**config.mk**
```make
export PLATFORM = ihp-sg13g2
export DESIGN_NAME = pe_mx
export DESIGN_NICKNAME = d
export VERILOG_FILES = /design/src/rtl/pe_mx.sv
export SDC_FILE = /design/constraint.sdc
export NUM_CORES = 1
export LEC_CHECK = 0
export BUFFER_PORTS_ARGS = -buffer_cell sg13g2_buf_2
export CORE_MARGIN = 20
export CORE_UTILIZATION = 30
export CTS_BUF_LIST = sg13g2_buf_4
export DETAILED_ROUTE_END_ITERATION = 10
export GPL_TIMING_DRIVEN = 0
export PLACE_DENSITY = 0.46
export SKIP_LAST_GASP = 1
export SLEW_MARGIN = 20
export SYNTH_ARGS = -nofsm -noshare
export SYNTH_HDL_FRONTEND = slang
export SYNTH_SLANG_ARGS = --single-unit
```
**constraint.sdc**
```tcl
create_clock -name clk -period 2.9 [get_ports clk]
set_input_delay 0.29 -clock clk [delete_from_list [all_inputs] [get_ports clk]]
set_output_delay 0.29 -clock clk [all_outputs]
set_load 0.03 [all_outputs]
```
**src/rtl/pe_mx.sv**
```systemverilog
// Multi-format FP8 (E4M3/E5M2) systolic MAC cell: fixed-point accumulation over K beats, BF16 tile result.
// Optional build macro PE_MX_SAT_EN: saturating accumulator instead of modulo wrap.
module pe_mx #(
    parameter int ACC_W  = 24,
    parameter int FRAC_W = 8,
    parameter int CNT_W  = 8
) (
    input  logic             clk,
    input  logic             rst,
    input  logic             clear,
    input  logic             fmt,
    input  logic [CNT_W-1:0] k_len,
    input  logic             in_valid,
    input  logic [7:0]       a_in,
    input  logic [7:0]       b_in,
    output logic [7:0]       a_out,
    output logic [7:0]       b_out,
    output logic             valid_out,
    output logic [15:0]      c_out,
    output logic             c_valid,
    output logic             ovf,
    output logic             exc
);

    localparam int AL_W   = ACC_W + 8;
    localparam int WIDE_W = ACC_W + 24;
    localparam int SUM_W  = ACC_W + 10;

`ifdef PE_MX_SAT_EN
    localparam bit SAT_EN = 1'b1;
`else
    localparam bit SAT_EN = 1'b0;
`endif

    typedef enum logic [1:0] {IDLE, ACC, EMIT} state_t;

    // Returns {special, eff_exp[4:0], mant[3:0]}; mant holds the hidden bit above the stored bits.
    function automatic logic [9:0] decode(input logic [7:0] x, input logic f);
        logic [4:0] e;
        logic [3:0] m;
        logic       sp;
        if (!f) begin
            e  = {1'b0, x[6:3]};
            sp = (x[6:3] == 4'hF) && (x[2:0] == 3'h7);
            m  = {(e != 5'd0), x[2:0]};
        end else begin
            e  = x[6:2];
            sp = &x[6:2];
            m  = {1'b0, (e != 5'd0), x[1:0]};
        end
        if (e == 5'd0) e = 5'd1;
        decode = {sp, e, m};
    endfunction

    function automatic logic out_of_range(input logic [SUM_W-1:0] s);
        out_of_range = (s[SUM_W-1:ACC_W-1] != {(SUM_W-ACC_W+1){s[ACC_W-1]}});
    endfunction

    function automatic logic [ACC_W-1:0] wrap_or_sat(input logic [SUM_W-1:0] s, input logic o,
                                                     input logic neg);
        if (SAT_EN && o)
            wrap_or_sat = neg ? {1'b1, {(ACC_W-1){1'b0}}} : {1'b0, {(ACC_W-1){1'b1}}};
        else
            wrap_or_sat = s[ACC_W-1:0];
    endfunction

    function automatic logic [15:0] to_bf16(input logic [ACC_W-1:0] v);
        logic [ACC_W-1:0] mag;
        logic [ACC_W-1:0] norm;
        logic [7:0]       p;
        mag = v[ACC_W-1] ? (~v + 1'b1) : v;
        p   = 8'd0;
        for (int i = 0; i < ACC_W; i++)
            if (mag[i]) p = 8'(i);
        norm = mag << (8'(ACC_W-1) - p);
        if (v == '0)
            to_bf16 = 16'h0000;
        else
            to_bf16 = {v[ACC_W-1], 8'(127 - FRAC_W) + p, norm[ACC_W-2 -: 7]};
    endfunction

    logic [7:0] op [2];
    logic [9:0] dec [2];
    assign op[0] = a_in;
    assign op[1] = b_in;

    genvar gi;
    generate
        for (gi = 0; gi < 2; gi++) begin : g_dec
            assign dec[gi] = decode(op[gi], fmt);
        end
    endgenerate

    // Stage 1: product, alignment shift and per-beat overflow detection.
    logic              sp;
    logic [7:0]        mag, shift_v, sh_amt;
    logic [WIDE_W-1:0] wide;
    logic              big;
    always_comb begin
        sp      = dec[0][9] | dec[1][9];
        mag     = sp ? 8'd0 : ({4'd0, dec[0][3:0]} * {4'd0, dec[1][3:0]});
        shift_v = {3'd0, dec[0][8:4]} + {3'd0, dec[1][8:4]} + 8'(FRAC_W)
                  - (fmt ? 8'd34 : 8'd20);
        sh_amt  = shift_v[7] ? (8'd0 - shift_v) : shift_v;
        wide    = {{(WIDE_W-8){1'b0}}, mag};
        wide    = shift_v[7] ? (wide >> sh_amt) : (wide << sh_amt);
        big     = |wide[WIDE_W-1:ACC_W-1];
    end

    logic             s1_valid_reg, s1_sign_reg, s1_big_reg, s1_exc_reg;
    logic [AL_W-1:0]  s1_aligned_reg;
    logic [CNT_W-1:0] s1_k_reg;
    logic [ACC_W-1:0] acc_reg;
    logic [CNT_W-1:0] count_reg, k_lat_reg;
    state_t           state_reg;

    // Stage 2: the same beat either adds into the running tile or seeds a fresh one at EMIT.
    logic [SUM_W-1:0] addend, sum_acc;
    logic             acc_ovf, seed_ovf;
    logic [ACC_W-1:0] acc_next, seed_next;
    always_comb begin
        addend = {2'b00, s1_aligned_reg};
        if (s1_sign_reg) addend = '0 - addend;
        sum_acc   = {{(SUM_W-ACC_W){acc_reg[ACC_W-1]}}, acc_reg} + addend;
        acc_ovf   = s1_big_reg | out_of_range(sum_acc);
        seed_ovf  = s1_big_reg | out_of_range(addend);
        acc_next  = wrap_or_sat(sum_acc, acc_ovf, s1_big_reg ? s1_sign_reg : sum_acc[SUM_W-1]);
        seed_next = wrap_or_sat(addend, seed_ovf, s1_sign_reg);
        if (SAT_EN && ovf) acc_next = acc_reg;
    end

    logic [CNT_W-1:0] k_eff, count_inc;
    assign k_eff     = (k_len == '0) ? CNT_W'(1) : k_len;
    assign count_inc = count_reg + 1'b1;

    always_ff @(posedge clk) begin
        if (rst) begin
            a_out          <= '0;
            b_out          <= '0;
            valid_out      <= 1'b0;
            c_out          <= '0;
            c_valid        <= 1'b0;
            ovf            <= 1'b0;
            exc            <= 1'b0;
            s1_valid_reg   <= 1'b0;
            s1_sign_reg    <= 1'b0;
            s1_big_reg     <= 1'b0;
            s1_exc_reg     <= 1'b0;
            s1_aligned_reg <= '0;
            s1_k_reg       <= '0;
            acc_reg        <= '0;
            count_reg      <= '0;
            k_lat_reg      <= '0;
            state_reg      <= IDLE;
        end else begin
            a_out     <= a_in;
            b_out     <= b_in;
            valid_out <= in_valid;
            c_valid   <= 1'b0;
            if (clear) begin
                s1_valid_reg <= 1'b0;
                acc_reg      <= '0;
                count_reg    <= '0;
                ovf          <= 1'b0;
                exc          <= 1'b0;
                state_reg    <= IDLE;
            end else begin
                s1_valid_reg   <= in_valid;
                s1_sign_reg    <= a_in[7] ^ b_in[7];
                s1_big_reg     <= big;
                s1_exc_reg     <= sp;
                s1_aligned_reg <= wide[AL_W-1:0];
                s1_k_reg       <= k_eff;
                case (state_reg)
                    IDLE: begin
                        count_reg <= '0;
                        if (in_valid) begin
                            k_lat_reg <= k_eff;
                            state_reg <= ACC;
                        end
                    end
                    ACC: begin
                        if (s1_valid_reg) begin
                            acc_reg   <= acc_next;
                            ovf       <= ovf | acc_ovf;
                            exc       <= exc | s1_exc_reg;
                            count_reg <= count_inc;
                            if (count_inc == k_lat_reg) state_reg <= EMIT;
                        end
                    end
                    EMIT: begin
                        c_out   <= to_bf16(acc_reg);
                        c_valid <= 1'b1;
                        if (s1_valid_reg) begin
                            acc_reg   <= seed_next;
                            ovf       <= seed_ovf;
                            exc       <= s1_exc_reg;
                            count_reg <= CNT_W'(1);
                            k_lat_reg <= s1_k_reg;
                            state_reg <= (s1_k_reg == CNT_W'(1)) ? EMIT : ACC;
                        end else begin
                            acc_reg   <= '0;
                            ovf       <= 1'b0;
                            exc       <= 1'b0;
                            count_reg <= '0;
                            k_lat_reg <= k_eff;
                            state_reg <= in_valid ? ACC : IDLE;
                        end
                    end
                    default: state_reg <= IDLE;
                endcase
            end
        end
    end

endmodule
```
# ---- Word-level counts from Yosys, hierarchy flattened
# Cells that the tools add are included.
dict set report op_classes {
  addsub 10
  mul 1
  eq_ne 13
  n_shift 3
  n_mux 65
  n_bitwise 8
  reduce_logical 23
}
# cell count
set ops {}
lappend ops {{$mux 8} 31}
lappend ops {{$mux 24} 3}
lappend ops {{$mux 48} 1}
lappend ops {{$pmux 24 s2} 1}
lappend ops {{$shl 8x8->48} 1}
lappend ops {{$shr 8x8->48} 1}
lappend ops {{$add 34x34->34} 1}
lappend ops {{$mux 34} 1}
lappend ops {{$sub 1x32->33 const A} 1}
lappend ops {{$reduce_or 25->1} 1}
lappend ops {{$add 24x1->24 const B} 1}
lappend ops {{$logic_not 24->1} 1}
lappend ops {{$not 24->24} 1}
lappend ops {{$pmux 8 s3} 1}
lappend ops {{$shl 24x8->23} 1}
lappend ops {{$mux 5} 4}
lappend ops {{$ne 10x10->1} 2}
lappend ops {{$mux 16} 1}
lappend ops {{$pmux 8 s2} 1}
lappend ops {{$logic_not 5->1} 2}
lappend ops {{$mux 1} 10}
lappend ops {{$mux 2} 5}
lappend ops {{$reduce_and 5->1} 2}
lappend ops {{$reduce_bool 5->1} 2}
lappend ops {{31 further kinds} 47}
dict set report totals {
  ff_bits 122
  input_bits 29
  out_inout_bits 36
  elab_cells 140
}

# ---- Depth between registers and ports, before layout
# Gate-level depths: netlist (run 1).
dict set report depth {
  ltp_word 32
  ltp_mapped 27
  depth_no_buf 18
}

# ---- Least setup slack after synthesis (run 1)
# No wires, ideal clock.
dict set report synth_timing {
  path_kind {input to register}
  from {input port a_in[3]}
  to {register s1_big_reg}
  setup_ns 0.138
  arrival_time_ns 2.847
  required_ns 2.762
  setup_slack_ns -0.085
  cell_stages 26
  n_path_buf 8
  cell_sequence {buf_4 > or4_1 > buf_4 > a21o_1 > buf_4 > and2_1 > buf_2 > or3_1 > buf_4 > a22oi_1 > o21ai_1 > o21ai_1 > a21oi_1 > o21ai_1 > xor2_1 > a22oi_1 > buf_2 > a21o_1 > buf_4 > o21ai_1 > buf_2 > nor4_1 > nor2_1 > o21ai_1 > nor2b_1 > a221oi_1}
}
dict set report synth_between {
  elab_chain_cells 11
  elab_cells_between_ends 22
  cone_classes {add/sub: 4; mul: 1; eq/ne: 1; shift: 2; mux: 7; bitwise: 1; reduce/logical: 6}
}
# item line_no
set synth_lines {}
lappend synth_lines {{start, declared} 14} ;# input logic [7:0] a_in,
lappend synth_lines {{$mux 5} 42} ;# if (!f) begin
lappend synth_lines {{$logic_not 5->1} 51} ;# if (e == 5'd0) e = 5'd1;
lappend synth_lines {{$mux 5} 51}
lappend synth_lines {{$add 5x5->6} 102} ;# shift_v = {3'd0, dec[0][8:4]} + {3'd0, dec[1][8:4]} + 8'(FRAC_W)
lappend synth_lines {{$add 6x4->7} 102}
lappend synth_lines {{$sub 7x6->8} 103} ;# - (fmt ? 8'd34 : 8'd20);
lappend synth_lines {{$sub 1x8->8} 104} ;# sh_amt = shift_v[7] ? (8'd0 - shift_v) : shift_v;
lappend synth_lines {{$mux 8} 104}
lappend synth_lines {{$shl 8x8->48 or $shr 8x8->48 (tied branches)} 106} ;# wide = shift_v[7] ? (wide >> sh_amt) : (wide << sh_amt);
lappend synth_lines {{$mux 48 (*)} 106}
lappend synth_lines {{$reduce_or 25->1 (*)} 107} ;# big = |wide[WIDE_W-1:ACC_W-1];
lappend synth_lines {{end signal, assigned} 170} ;# s1_big_reg <= big;
lappend synth_lines {{end, declared} 110} ;# logic s1_valid_reg, s1_sign_reg, s1_big_reg, s1_exc_reg;
# Every way passes the cells marked *; elsewhere a longest branch is shown, timed or not.
# A chain may end at the register's enable or synchronous reset.

# ---- Final worst setup path (run 1)
dict set report layout_timing {
  from {register s1_aligned_reg[0]}
  to {register ovf}
}
dict set report layout_between {
  elab_chain_cells 8
  elab_cells_between_ends 11
  cone_classes {add/sub: 2; eq/ne: 2; mux: 4; bitwise: 3}
}
# item line_no
set layout_lines {}
lappend layout_lines {{start, declared} 111} ;# logic [AL_W-1:0] s1_aligned_reg;
lappend layout_lines {{start signal, assigned} 172} ;# s1_aligned_reg <= wide[AL_W-1:0];
lappend layout_lines {{$sub 1x32->33} 123} ;# if (s1_sign_reg) addend = '0 - addend;
lappend layout_lines {{$mux 34 (*)} 123}
lappend layout_lines {{$add 34x34->34} 124} ;# sum_acc = {{(SUM_W-ACC_W){acc_reg[ACC_W-1]}}, acc_reg} + addend;
lappend layout_lines {{$ne 10x10->1} 56} ;# out_of_range = (s[SUM_W-1:ACC_W-1] != {(SUM_W-ACC_W+1){s[ACC_W-1]}});
lappend layout_lines {{$or 1x1->1} 125} ;# acc_ovf = s1_big_reg | out_of_range(sum_acc);
lappend layout_lines {{$or 1x1->1} 185} ;# ovf <= ovf | acc_ovf;
lappend layout_lines {{$mux 1} 183} ;# if (s1_valid_reg) begin
lappend layout_lines {{$pmux 1 s2 (*)} 174} ;# case (state_reg)
lappend layout_lines {{end signal, assigned} 185}
lappend layout_lines {{end signal, assigned} 196} ;# ovf <= seed_ovf;
lappend layout_lines {{end, declared} 21} ;# output logic ovf,
# Every way passes the cells marked *; elsewhere a longest branch is shown, timed or not. The select of a mux whose other input is x is not followed.

==> key figures, run 1 <==
STA
  – Unrepaired setup endpoints after global routing: yes
  – Worst Slack Setup Final: -501 ps
  – Hold slack: 77.2 ps
  – Max-fanout violation count: 1
  – Rel. slew slack: 0.843
  – Fin crit period: 3400 ps
  – Fmax: 0.294 GHz
  – Clock skew: 16.7 ps
  – Final Hold Violating Endpoints: 0
  – Final max-slew violation count: 0
  – Worst-Margin Slew: 393 ps
  – Final Setup Violations: 14
  – Final Cycle Share: 1.17

Floorplan
  – Tap cells: 0
  – Core region area: 0.0775 sq mm
  – Initial Util: 0.306
  – Io pins: 65
  – Row cnt: 73
  – Die X: 321 um
  – Full die area: 0.103 sq mm
  – DIE HEIGHT: 321 um

Clock tree
  – Cts bufs inserted: 49
  – Bufs on Longest Clock Path: 3
  – Clock latency on the worst-skew pair: 430 ps
  – CTS sink count: 120
  – Clock-pin slew on the worst setup and hold paths: 40 ps
  – TritonCTS clock tree: done
  – Htree depth: 5
  – Clk root buf: buf_4

Layout
  – Fin nets: 2551
  – Antenna Cells: 0
  – Max reg flops: 32
  – Final instance count without filler cells: 2528
  – Ratio of cells with drive above 1 in the final layout: 0.123
  – Area growth syn-to-layout: 23.6%

Logic synthesis
  – Post-synth top flop: dfrbpq_1
  – Synth top cells by count: 204 x nand2_1, 203 x nor2_1, 176 x buf_1
  – Compound-cell area share of the yosys netlist: 0.207
  – Simple-Gate Fraction of Synth Area: 0.320
  – Post-Syn Instances: 1965
  – Post-synthesis mux area share: 0.0268
  – Top cells by area, synth: dfrbpq_1 25%, o21ai_1 6.6%, nand2_1 6.2%, nor2_1 6.2%, xnor2_1 6.0%
  – FF+latch count, synth: 120
  – Main combinational cell family by area after synthesis: simple AND/OR/NAND/NOR gates
  – YS warnings: 1
  – Xor/xnor share of the synthesized area: 0.0874
  – Post-Syn Area: 0.0237 sq mm
  – Post-synth cell types: 37
  – Synth area leader: dfrbpq_1
  – Mapped Avg Cell Area: 12.1 sq um
  – Seq/Total Area, Yosys: 0.248
  – Count leader, synth: nand2_1
  – Synth top area share: 0.248

Place
  – IO Port Bufs: 48
  – Gpl congestion: 0.494
  – Setup slack at placement: -1100 ps
  – Dpl hpwl: 57100 um
  – Placed insts: 2253

Route
  – Metal2 WL: 36900 um
  – Metal3 wire length: 31100 um
  – Vias: 15700
  – Drc violations: 0
  – DR vias/cell: 6.23
  – Avg WL per Cell: 28.9 um
  – Final wirelength: 73100 um
  – Remaining antenna violation count: 0
  – Iteration-0 DRC count of the detailed router: 1001
  – Metal4 wire len: 4950 um
  – Drt first pass iters: 5

Min path
  – Hold crit path type: primary input to flop
  – Hold Path Depth: 3
  – Min-Delay Startpoint: k_len[6]
  – Hold Path End: s1_k_reg[6]$_SDFFE_PP0N_

Run status
  – Status: finished, violations left
  – Failing checks: max-fanout violations, negative setup slack

Setup path
  – Crit path kind: flop to flop
  – Worst r2r src: s1_aligned_reg[0]$_SDFFE_PP0N_
  – R2R setup slack: -500 ps
  – Worst r2r dst: ovf$_SDFFE_PP0P_
  – Worst EP required: 3210 ps
  – R2R depth: 25
  – Worst-path fanout max: 6
  – Crit path arrival time: 3710 ps
  – CP Capture Type: flop
  – Worst Setup Start Kind: flop

Global route
  – First-pass GRT wire length: 108000 um
  – Metal3 Track Usage GR: 0.142
  – Metal2 Resource Use GR: 0.227
  – Largest net degree at the start of global routing: 17
  – Initial antenna violation count: 0
  – Busiest layer in global routing: Metal2
  – Vias in the first global route: 15100
  – GRT Total Usage: 0.0914
  – GR Util Metal4: 0.00593
  – GR Overflow Total: 0

Power
  – Leakage Power: 3.10 uW
  – PwrDens: 199 mW/mm^2
  – Peak VDD IR: 0.00418 V

Flow run
  – Max-cap check violation count: 0
-- repair_timing --
item,CTS,global route
resized for setup,123,69
setup endpoints to repair,48,43
hold endpoints to repair,2,3
pin swaps,89,104
setup buffers,135,106
hold buffers,2,3
-- logic make-up (layout without fill, tap and decap cells) --
group                     Yosys count  after routing
other                               1            120
AOI/OAI and AO/OA                 479            479
xor gates and xnor gates          143            143
muxes                              35             35
buffers and inverters             323            767
and+or+nand+nor                   864            864
DFF                               120            120
-- worst max-delay path by stage --
stage	from	endpoint	slack (ps)	cells past startpoint
2_1_floorplan	a_in[3]	s1_big_reg$_SDFFE_PP0N_	-70	26
3_3_place_gp	acc_reg[3]$_SDFFE_PP0P_	c_out[3]$_SDFFE_PP0P_	-570	25
3_5_place_dp	s1_aligned_reg[0]$_SDFFE_PP0N_	ovf$_SDFFE_PP0P_	-1100	27
4_1_cts	acc_reg[8]$_SDFFE_PP0P_	c_out[2]$_SDFFE_PP0P_	-420	25
5_1_grt	s1_aligned_reg[1]$_SDFFE_PP0N_	ovf$_SDFFE_PP0P_	-700	27
6_report	s1_aligned_reg[0]$_SDFFE_PP0N_	ovf$_SDFFE_PP0P_	-500	25
-- report_power, final --
group | internal (uW) | total [uW] | switching, uW
Combinational | 998 | 2340 | 1340
Clock | 625 | 1160 | 534
Sequential | 2320 | 2340 | 20.6
Total | 3940 | 5840 | 1900
-- through the flow --
| stage | util | power (uW) | TNS [ps] | instance area (sq um) |
|---|---|---|---|---|
| CTS | 0.365 | 5700 | -3990 | 28300 |
| detailed placement | 0.335 | 4330 | -28810 | 25900 |
| global route | 0.379 | 6200 | -8300 | 29300 |
| floorplan | - | 3790 | -70.7 | 24600 |
| global placement | 0.323 | 4250 | -9690 | 25000 |
| finish | 0.379 | 5840 | -4610 | 29300 |
-- routing by layer --
layer | up-vias | part of all wire
Metal1 | 7793 | -
Metal2 | 7249 | 0.51
Metal3 | 691 | 0.43
Metal4 | 10 | 0.068
Metal5 | - | 0.00082
-- placed cells by master (no fill, tap or decap), types with 5 or more instances in the layout --
cell,instances
buf_2,113
buf_16,11
xor2_1,45
dfrbpq_1,115
or2_1,34
nor2b_1,43
nand3_1,77
dlygate4sd3_1,5
and4_1,5
nor2_1,193
a21oi_1,127
o21ai_1,172
nand4_1,31
and3_1,22
a21o_1,33
nand2b_1,53
dfrbpq_2,5
nor4_1,22
a21o_2,6
nand2_1,195
xnor2_1,98
buf_4,74
a22oi_1,69
nand3b_1,16
nor4_2,15
nand2_2,11
tiehi,120
a21oi_2,22
buf_8,25
nor3_1,52
nor2_2,14
or3_1,17
a221oi_1,50
inv_1,75
nor3_2,5
buf_1,462
or4_1,10
mux2_1,34
and2_1,43
-- cell type report --
class	count	area [sq um]
plain buffers	237	2250
clock buffers	49	711
repair buffers	404	3660
inverters	69	379
flip-flops and latches	120	5890
tie cells	120	871
fillers	5270	48100
clock inverters	8	43.5
multi-input cells	1521	15500
-- critical path: stages (launching register included) --
cell	delay [ps]
dfrbpq_2	210
buf_16	80
or4_1	230
buf_8	100
or4_1	200
a221oi_1	150
buf_2	120
a21o_2	110
nand4_1	140
buf_1	100
and3_1	80
a21o_1	140
a21o_1	140
a22oi_1	170
o21ai_1	180
buf_1	110
nand2_2	50
a21o_1	130
buf_8	90
nand2_2	70
buf_1	80
a221oi_1	180
o21ai_1	120
nor4_2	100
nand4_1	110
and3_1	110
Power figures use the tool's default switching activity.
==> inputs of run 2 (changes only) <==
--- a/config.mk
+++ b/config.mk
@@ -12,6 +12,7 @@
 export DETAILED_ROUTE_END_ITERATION = 10
 export GPL_TIMING_DRIVEN = 0
 export PLACE_DENSITY = 0.46
+export REMOVE_ABC_BUFFERS = 1
 export SKIP_LAST_GASP = 1
 export SLEW_MARGIN = 20
 export SYNTH_ARGS = -nofsm -noshare
==> key figures, run 2 (synthesized netlist as in run 1, its figures left out) <==
Floorplan
  – Initial Util: 0.306 (unchanged)
  – Io pins: 65 (unchanged)
  – Row cnt: 73 (unchanged)
  – Full die area: 0.103 sq mm (unchanged)
  – Core region area: 0.0775 sq mm (unchanged)
  – Die X: 321 um (unchanged)
  – Tap cells: 0 (unchanged)
  – DIE HEIGHT: 321 um (unchanged)

Global route
  – Largest net degree at the start of global routing: 17 (unchanged)
  – GRT Total Usage: 0.0764 (-0.0149)
  – First-pass GRT wire length: 93400 um (-14%)
  – Vias in the first global route: 13900 (-7.6%)
  – Initial antenna violation count: 0 (unchanged)
  – GR Overflow Total: 0 (unchanged)

Setup path
  – CP Cell Sequence: buf_8 > buf_16 > nor4_2 > nand3_1 > buf_2 > nand2b_1 > nand2b_1 > o21ai_1 > xnor2_1 > nor3_1 > o21ai_1 > a21oi_2 > nand2b_2 > a221oi_1 > buf_2 > buf_8 > buf_16 > mux2_1 > a221oi_1 > buf_2 > mux2_1 > a221oi_1 > a21o_1 > a221oi_1
  – Worst EP required: 3170 ps (-40 ps)
  – CP delay by family, top: compound AO/OA/AOI/OAI gates
  – Crit path kind: flop to flop
  – CP Capture Type: flop
  – Max incr delay on CP: 200 ps (-30 ps)
  – Crit path arrival time: 3430 ps (-280 ps)
  – Cell repeated most along the worst path: a221oi_1
  – Worst Setup Start Kind: flop
  – Worst-path fanout max: 6 (unchanged)
  – Slowest CP cell: dfrbpq_2
  – Worst path bufs/invs: 7 (unchanged)

Clock tree
  – Bufs on Longest Clock Path: 3 (unchanged)
  – Clk root buf: buf_4
  – Clock-pin slew on the worst setup and hold paths: 50 ps (about the same)
  – TritonCTS clock tree: done
  – Cts bufs inserted: 49 (unchanged)
  – Clock latency on the worst-skew pair: 430 ps (about the same)
  – CTS sink count: 120 (unchanged)
  – Htree depth: 5 (unchanged)

Route
  – Drc violations: 0 (unchanged)
  – Drt first pass iters: 5 (unchanged)
  – Iteration-0 DRC count of the detailed router: 908 (-9.3%)
  – Remaining antenna violation count: 0 (unchanged)
  – Vias: 14300 (-9.0%)
  – Avg WL per Cell: 26.2 um (-9.4%)
  – Final wirelength: 60700 um (-17%)
  – DR vias/cell: 6.18 (-0.73%)

STA
  – Unrepaired setup endpoints after global routing: yes
  – Final Hold Violating Endpoints: 0 (unchanged)
  – Max-fanout violation count: 1 (unchanged)
  – Final max-slew violation count: 0 (unchanged)
  – Rel. slew slack: 0.775 (-0.0689)
  – Hold slack: 70.8 ps (-6.46 ps)
  – Worst Slack Setup Final: -267 ps (+234 ps)
  – Final Cycle Share: 1.09 (-0.0808)
  – Fin crit period: 3170 ps (-234 ps)
  – Fmax: 0.316 GHz (+7.4%)
  – Final Setup Violations: 10 (-4)
  – Clock skew: 22.5 ps (+5.85 ps)
  – Worst-Margin Slew: 565 ps (+173 ps)

Layout
  – Fillers: 5284 (+0.27%)
  – Fin nets: 2340 (-8.3%)
  – Most common cell after layout, fill and taps aside: buf_1
  – Max reg flops: 32 (unchanged)
  – Area growth syn-to-layout: 14.9%
  – Ratio of cells with drive above 1 in the final layout: 0.120 (-0.00264)
  – Antenna Cells: 0 (unchanged)
  – Most frequent cells in the layout: 279 x buf_1, 197 x nand2_1, 192 x nor2_1
  – Final instance count without filler cells: 2317 (-8.3%)

Power
  – Leakage Power: 3.21 uW (+3.8%)
  – PwrDens: 205 mW/mm^2 (+2.9%)
  – Peak VDD IR: 0.00434 V (+3.9%)

Place
  – Dpl hpwl: 46400 um (-19%)
  – IO Port Bufs: 64 (+33%)
  – Placed insts: 2078 (-7.8%)
  – Setup slack at placement: -1580 ps (-484 ps)
  – Gpl congestion: 0.492 (-0.40%)

Run status
  – Failing checks: max-fanout violations, negative setup slack
  – Status: finished, violations left

Min path
  – Hold crit path type: primary input to flop

Flow run
  – Max-cap check violation count: 0 (unchanged)
==> run 2: cell types whose count changed in the layout (fill, tap and decap cells not counted), moves of 4 or more <==
cell / change
buf_4: -12
buf_16: -7
a21oi_2: -4
buf_1: -183
buf_8: -7
dfrbpq_1: -8
a21oi_1: +4
dfrbpq_2: +8
==> run 2: repair_timing <==
item	CTS	global route
gates resized for setup	126	53
hold buffers	2	4
endpoints found under the setup margin	51	45
pin swaps	76	69
setup buffers	139	56
endpoints found under the hold margin	2	4
gates cloned	0	0
==> run 2: report_power, final <==
part,switching [uW],internal [uW],total [uW]
Sequential,38.3,2320,2360
Clock,534,625,1160
Combinational,1220,854,2070
==> run 2: cell type report <==
type,instances,area (sq um),share of cell area
Sequential cell,120,5900,0.216
Clock buffer,49,711,0.0261
Tie cell,120,871,0.0319
Clock inverter,8,43.5,0.00160
Inverter,69,379,0.0139
Timing Repair Buffer,430,3920,0.144
Multi-Input combinational cell,1521,15500,0.567
==> run 2: metrics by stage <==
stage                util  setup TNS [ps]  power, uW  instance area (sq um)
global route        0.352           -4570       5930                  27300
finish              0.352           -2120       5590                  27300
detailed placement  0.313          -37000       4110                  24300
floorplan               -          -17810       3600                  22400
CTS                 0.344           -2000       5480                  26700
global placement    0.296          -72380       4040                  22900
==> run 2: final timing paths <==
path	to	from	slack, ps	cells past startpoint
worst max-delay path	c_out[2]$_SDFFE_PP0P_	acc_reg[10]$_SDFFE_PP0P_	-270	24
worst min-delay path	s1_k_reg[3]$_SDFFE_PP0N_	k_len[3]	70	3
worst max register to register	c_out[2]$_SDFFE_PP0P_	acc_reg[10]$_SDFFE_PP0P_	-270	24
worst min register to register	c_out[8]$_SDFFE_PP0P_	c_out[8]$_SDFFE_PP0P_	290	2
==> run 2: per-layer routing <==
| layer | global-route usage | vias up | wire length (um) |
|---|---|---|---|
| Metal5 | 0 | - | 0 |
| Metal4 | 0.00174 | 0 | 2630 |
| Metal3 | 0.121 | 414 | 26600 |
| Metal2 | 0.190 | 6535 | 31500 |
| Metal1 | - | 7375 | - |
==> run 2: worst min-delay path: cells and delay by family <==
family,cells,cell delay [ps]
AOI/OAI and AO/OA,1,50
buffers and inverters,1,70
and+or+nand+nor,1,40
==> inputs of run 3 (changes only) <==
--- a/config.mk
+++ b/config.mk
@@ -6,11 +6,13 @@
 export NUM_CORES = 1
 export LEC_CHECK = 0
 export BUFFER_PORTS_ARGS = -buffer_cell sg13g2_buf_2
+export CORE_ASPECT_RATIO = 1.4
 export CORE_MARGIN = 20
 export CORE_UTILIZATION = 30
 export CTS_BUF_LIST = sg13g2_buf_4
 export DETAILED_ROUTE_END_ITERATION = 10
 export GPL_TIMING_DRIVEN = 0
+export MAX_ROUTING_LAYER = Metal4
 export PLACE_DENSITY = 0.46
 export REMOVE_ABC_BUFFERS = 1
 export SKIP_LAST_GASP = 1
==> key figures, run 3 (synthesized netlist as in run 1, its figures left out) <==
Route
  – Vias: 14600 (+2.2%)
  – DR vias/cell: 6.32 (+2.2%)
  – Avg WL per Cell: 26.8 um (+2.1%)
  – Final wirelength: 62000 um (+2.1%)
  – Iteration-0 DRC count of the detailed router: 860 (-5.3%)
  – Metal4 wire len: 3490 um (+33%)
  – Drc violations: 0 (unchanged)
  – Drt first pass iters: 5 (unchanged)
  – Metal3 wire length: 24200 um (-8.8%)
  – Remaining antenna violation count: 0 (unchanged)
  – Metal2 WL: 34300 um (+8.8%)

Place
  – IO Port Bufs: 64 (unchanged)
  – Cell Area, Placed: 0.0243 sq mm (unchanged)
  – Setup slack at placement: -2030 ps (-450 ps)
  – Gpl congestion: 0.609 (+24%)
  – Dpl hpwl: 47600 um (+2.6%)

STA
  – Post-Route Setup TNS: -3020 ps (-905 ps)
  – Worst-Margin Slew: 591 ps (+25.6 ps)
  – Clock skew: 13.4 ps (-9.08 ps)
  – Rel. slew slack: 0.764 (-0.0102)
  – Final max-slew violation count: 0 (unchanged)
  – Worst Slack Setup Final: -403 ps (-136 ps)
  – Final Cycle Share: 1.14 (+0.0470)
  – Final Hold Violating Endpoints: 0 (unchanged)
  – Unrepaired setup endpoints after global routing: yes
  – Max-fanout violation count: 1 (unchanged)
  – Final Setup Violations: 9 (-1)
  – Fmax: 0.303 GHz (-4.1%)
  – Fin crit period: 3300 ps (+136 ps)

Setup path
  – Crit path kind: flop to flop
  – Worst EP required: 3180 ps (about the same)
  – Worst Setup Start Kind: flop
  – Crit path arrival time: 3590 ps (+160 ps)
  – Worst-path fanout max: 8 (+2)
  – Worst r2r src: acc_reg[1]$_SDFFE_PP0P_
  – CP Capture Type: flop
  – Worst r2r dst: c_out[3]$_SDFFE_PP0P_
  – R2R setup slack: -400 ps (-140 ps)
  – R2R depth: 26 (+8.3%)

Layout
  – Area growth syn-to-layout: 15.1%
  – Max reg flops: 32 (unchanged)
  – Fin area: 0.0273 sq mm (+0.13%)
  – Most common cell after layout, fill and taps aside: buf_1
  – Antenna Cells: 0 (unchanged)
  – Fin nets: 2340 (unchanged)
  – Core Util, Final: 0.350 (-0.00177)
  – Ratio of cells with drive above 1 in the final layout: 0.117 (-0.00259)
  – Most frequent cells in the layout: 277 x buf_1, 201 x nand2_1, 194 x nor2_1

Min path
  – Hold Path Depth: 2 (-1)
  – Min-Delay Startpoint: a_in[2]
  – Hold crit path type: primary input to flop
  – Hold Path End: a_out[2]$_SDFF_PP0_

Global route
  – Metal3 Track Usage GR: 0.108 (-0.0130)
  – Vias in the first global route: 14100 (+1.1%)
  – Largest net degree at the start of global routing: 17 (unchanged)
  – GR Util Metal4: 0.00520 (+0.00346)
  – First-pass GRT wire length: 95300 um (+2.0%)
  – GRT Total Usage: 0.108 (+0.0313)
  – Busiest layer in global routing: Metal2
  – GR Overflow Total: 0 (unchanged)
  – Initial antenna violation count: 0 (unchanged)
  – Metal2 Resource Use GR: 0.210 (+0.0198)

Flow run
  – Max-cap check violation count: 0 (unchanged)

Floorplan
  – Core region area: 0.0780 sq mm (+0.64%)
  – DIE HEIGHT: 373 um (+16%)
  – Row cnt: 87 (+19%)
  – Initial Util: 0.304 (-0.00195)
  – Die X: 278 um (-14%)
  – Full die area: 0.104 sq mm (+0.31%)
  – Io pins: 65 (unchanged)
  – Tap cells: 0 (unchanged)

Clock tree
  – Clock latency on the worst-skew pair: 420 ps (about the same)
  – Clock-pin slew on the worst setup and hold paths: 50 ps (about the same)
  – Htree depth: 5 (unchanged)
  – Clk root buf: buf_4
  – Cts bufs inserted: 49 (unchanged)
  – TritonCTS clock tree: done
  – Bufs on Longest Clock Path: 3 (unchanged)
  – CTS sink count: 120 (unchanged)

Power
  – PwrDens: 205 mW/mm^2 (-0.11%)
  – Leakage Power: 3.24 uW (+0.76%)
  – Peak VDD IR: 0.00429 V (-1.1%)

Run status
  – Failing checks: max-fanout violations, negative setup slack
  – Status: finished, violations left
-- run 3: cell types whose count changed in the layout (fill, tap and decap cells not counted), moves of 3 or more --
cell      before  now
dfrbpq_2      13    9
buf_4         62   65
dfrbpq_1     107  111
nand2_1      197  201
nand2_2        9    5
-- run 3: through the flow --
step,std cells,hold WS (ps),total power [uW]
2_1_floorplan,1830,275,3600
3_3_place_gp,1894,285,4060
3_5_place_dp,2078,286,4130
4_1_cts,2304,2.56,5530
5_1_grt,2317,0.466,5920
6_report,2317,73.3,5590
-- run 3: where the power goes --
part / internal (uW) / switching [uW]
clock: 625 / 535
combinational: 832 / 1230
sequential: 2320 / 42.4
-- run 3: worst max-delay path: stages, from the launching register on --
cell	delay, ps
dfrbpq_2	210
buf_8	80
nor4_2	220
nand3_1	180
nand2b_2	160
nand2b_1	110
o21ai_1	150
xnor2_1	180
nor3_2	60
o21ai_1	80
a21oi_2	100
buf_1	80
nand3b_1	90
a221oi_1	180
buf_2	150
buf_8	90
buf_16	70
buf_16	70
buf_16	70
mux2_1	150
a221oi_1	130
buf_2	120
a21o_1	110
o21ai_1	60
a22oi_1	100
nand2_1	90
a21oi_2	80
-- run 3: worst max-delay path by stage --
stage | start | endpoint | slack, ps | cells past startpoint
floorplan | acc_reg[23]$_SDFFE_PP0P_ | c_out[2]$_SDFFE_PP0P_ | -2130 | 16
global placement | acc_reg[23]$_SDFFE_PP0P_ | c_out[2]$_SDFFE_PP0P_ | -4300 | 16
detailed placement | acc_reg[1]$_SDFFE_PP0P_ | c_out[4]$_SDFFE_PP0P_ | -2030 | 24
CTS | acc_reg[0]$_SDFFE_PP0P_ | c_out[3]$_SDFFE_PP0P_ | -390 | 26
global route | acc_reg[1]$_SDFFE_PP0P_ | c_out[1]$_SDFFE_PP0P_ | -630 | 30
finish | acc_reg[1]$_SDFFE_PP0P_ | c_out[3]$_SDFFE_PP0P_ | -400 | 26
-- run 3: what timing repair did --
item / CTS / global route
endpoints found under the hold margin: 1 / 4
gates resized for setup: 131 / 44
setup buffers: 196 / 42
setup endpoints to repair: 55 / 38
hold buffers: 1 / 4
gates cloned: 0 / 0
pin swaps: 71 / 74
-- run 3: layer usage --
metal | up-vias | share of wire
Metal2 | 6771 | 0.55
Metal1 | 7365 | -
Metal3 | 507 | 0.39
Metal5 | - | 0
Metal4 | 0 | 0.056
-- run 3: cell type report --
| class | instances | area [sq um] |
|---|---|---|
| Clock buffer | 49 | 711 |
| Clock inverter | 8 | 43.5 |
| Fill cell | 5371 | 50700 |
| Inverter | 69 | 385 |
| Multi-Input combinational cell | 1521 | 15400 |
| Sequential cell | 120 | 5890 |
| Tie cell | 120 | 871 |
| Timing Repair Buffer | 430 | 3980 |
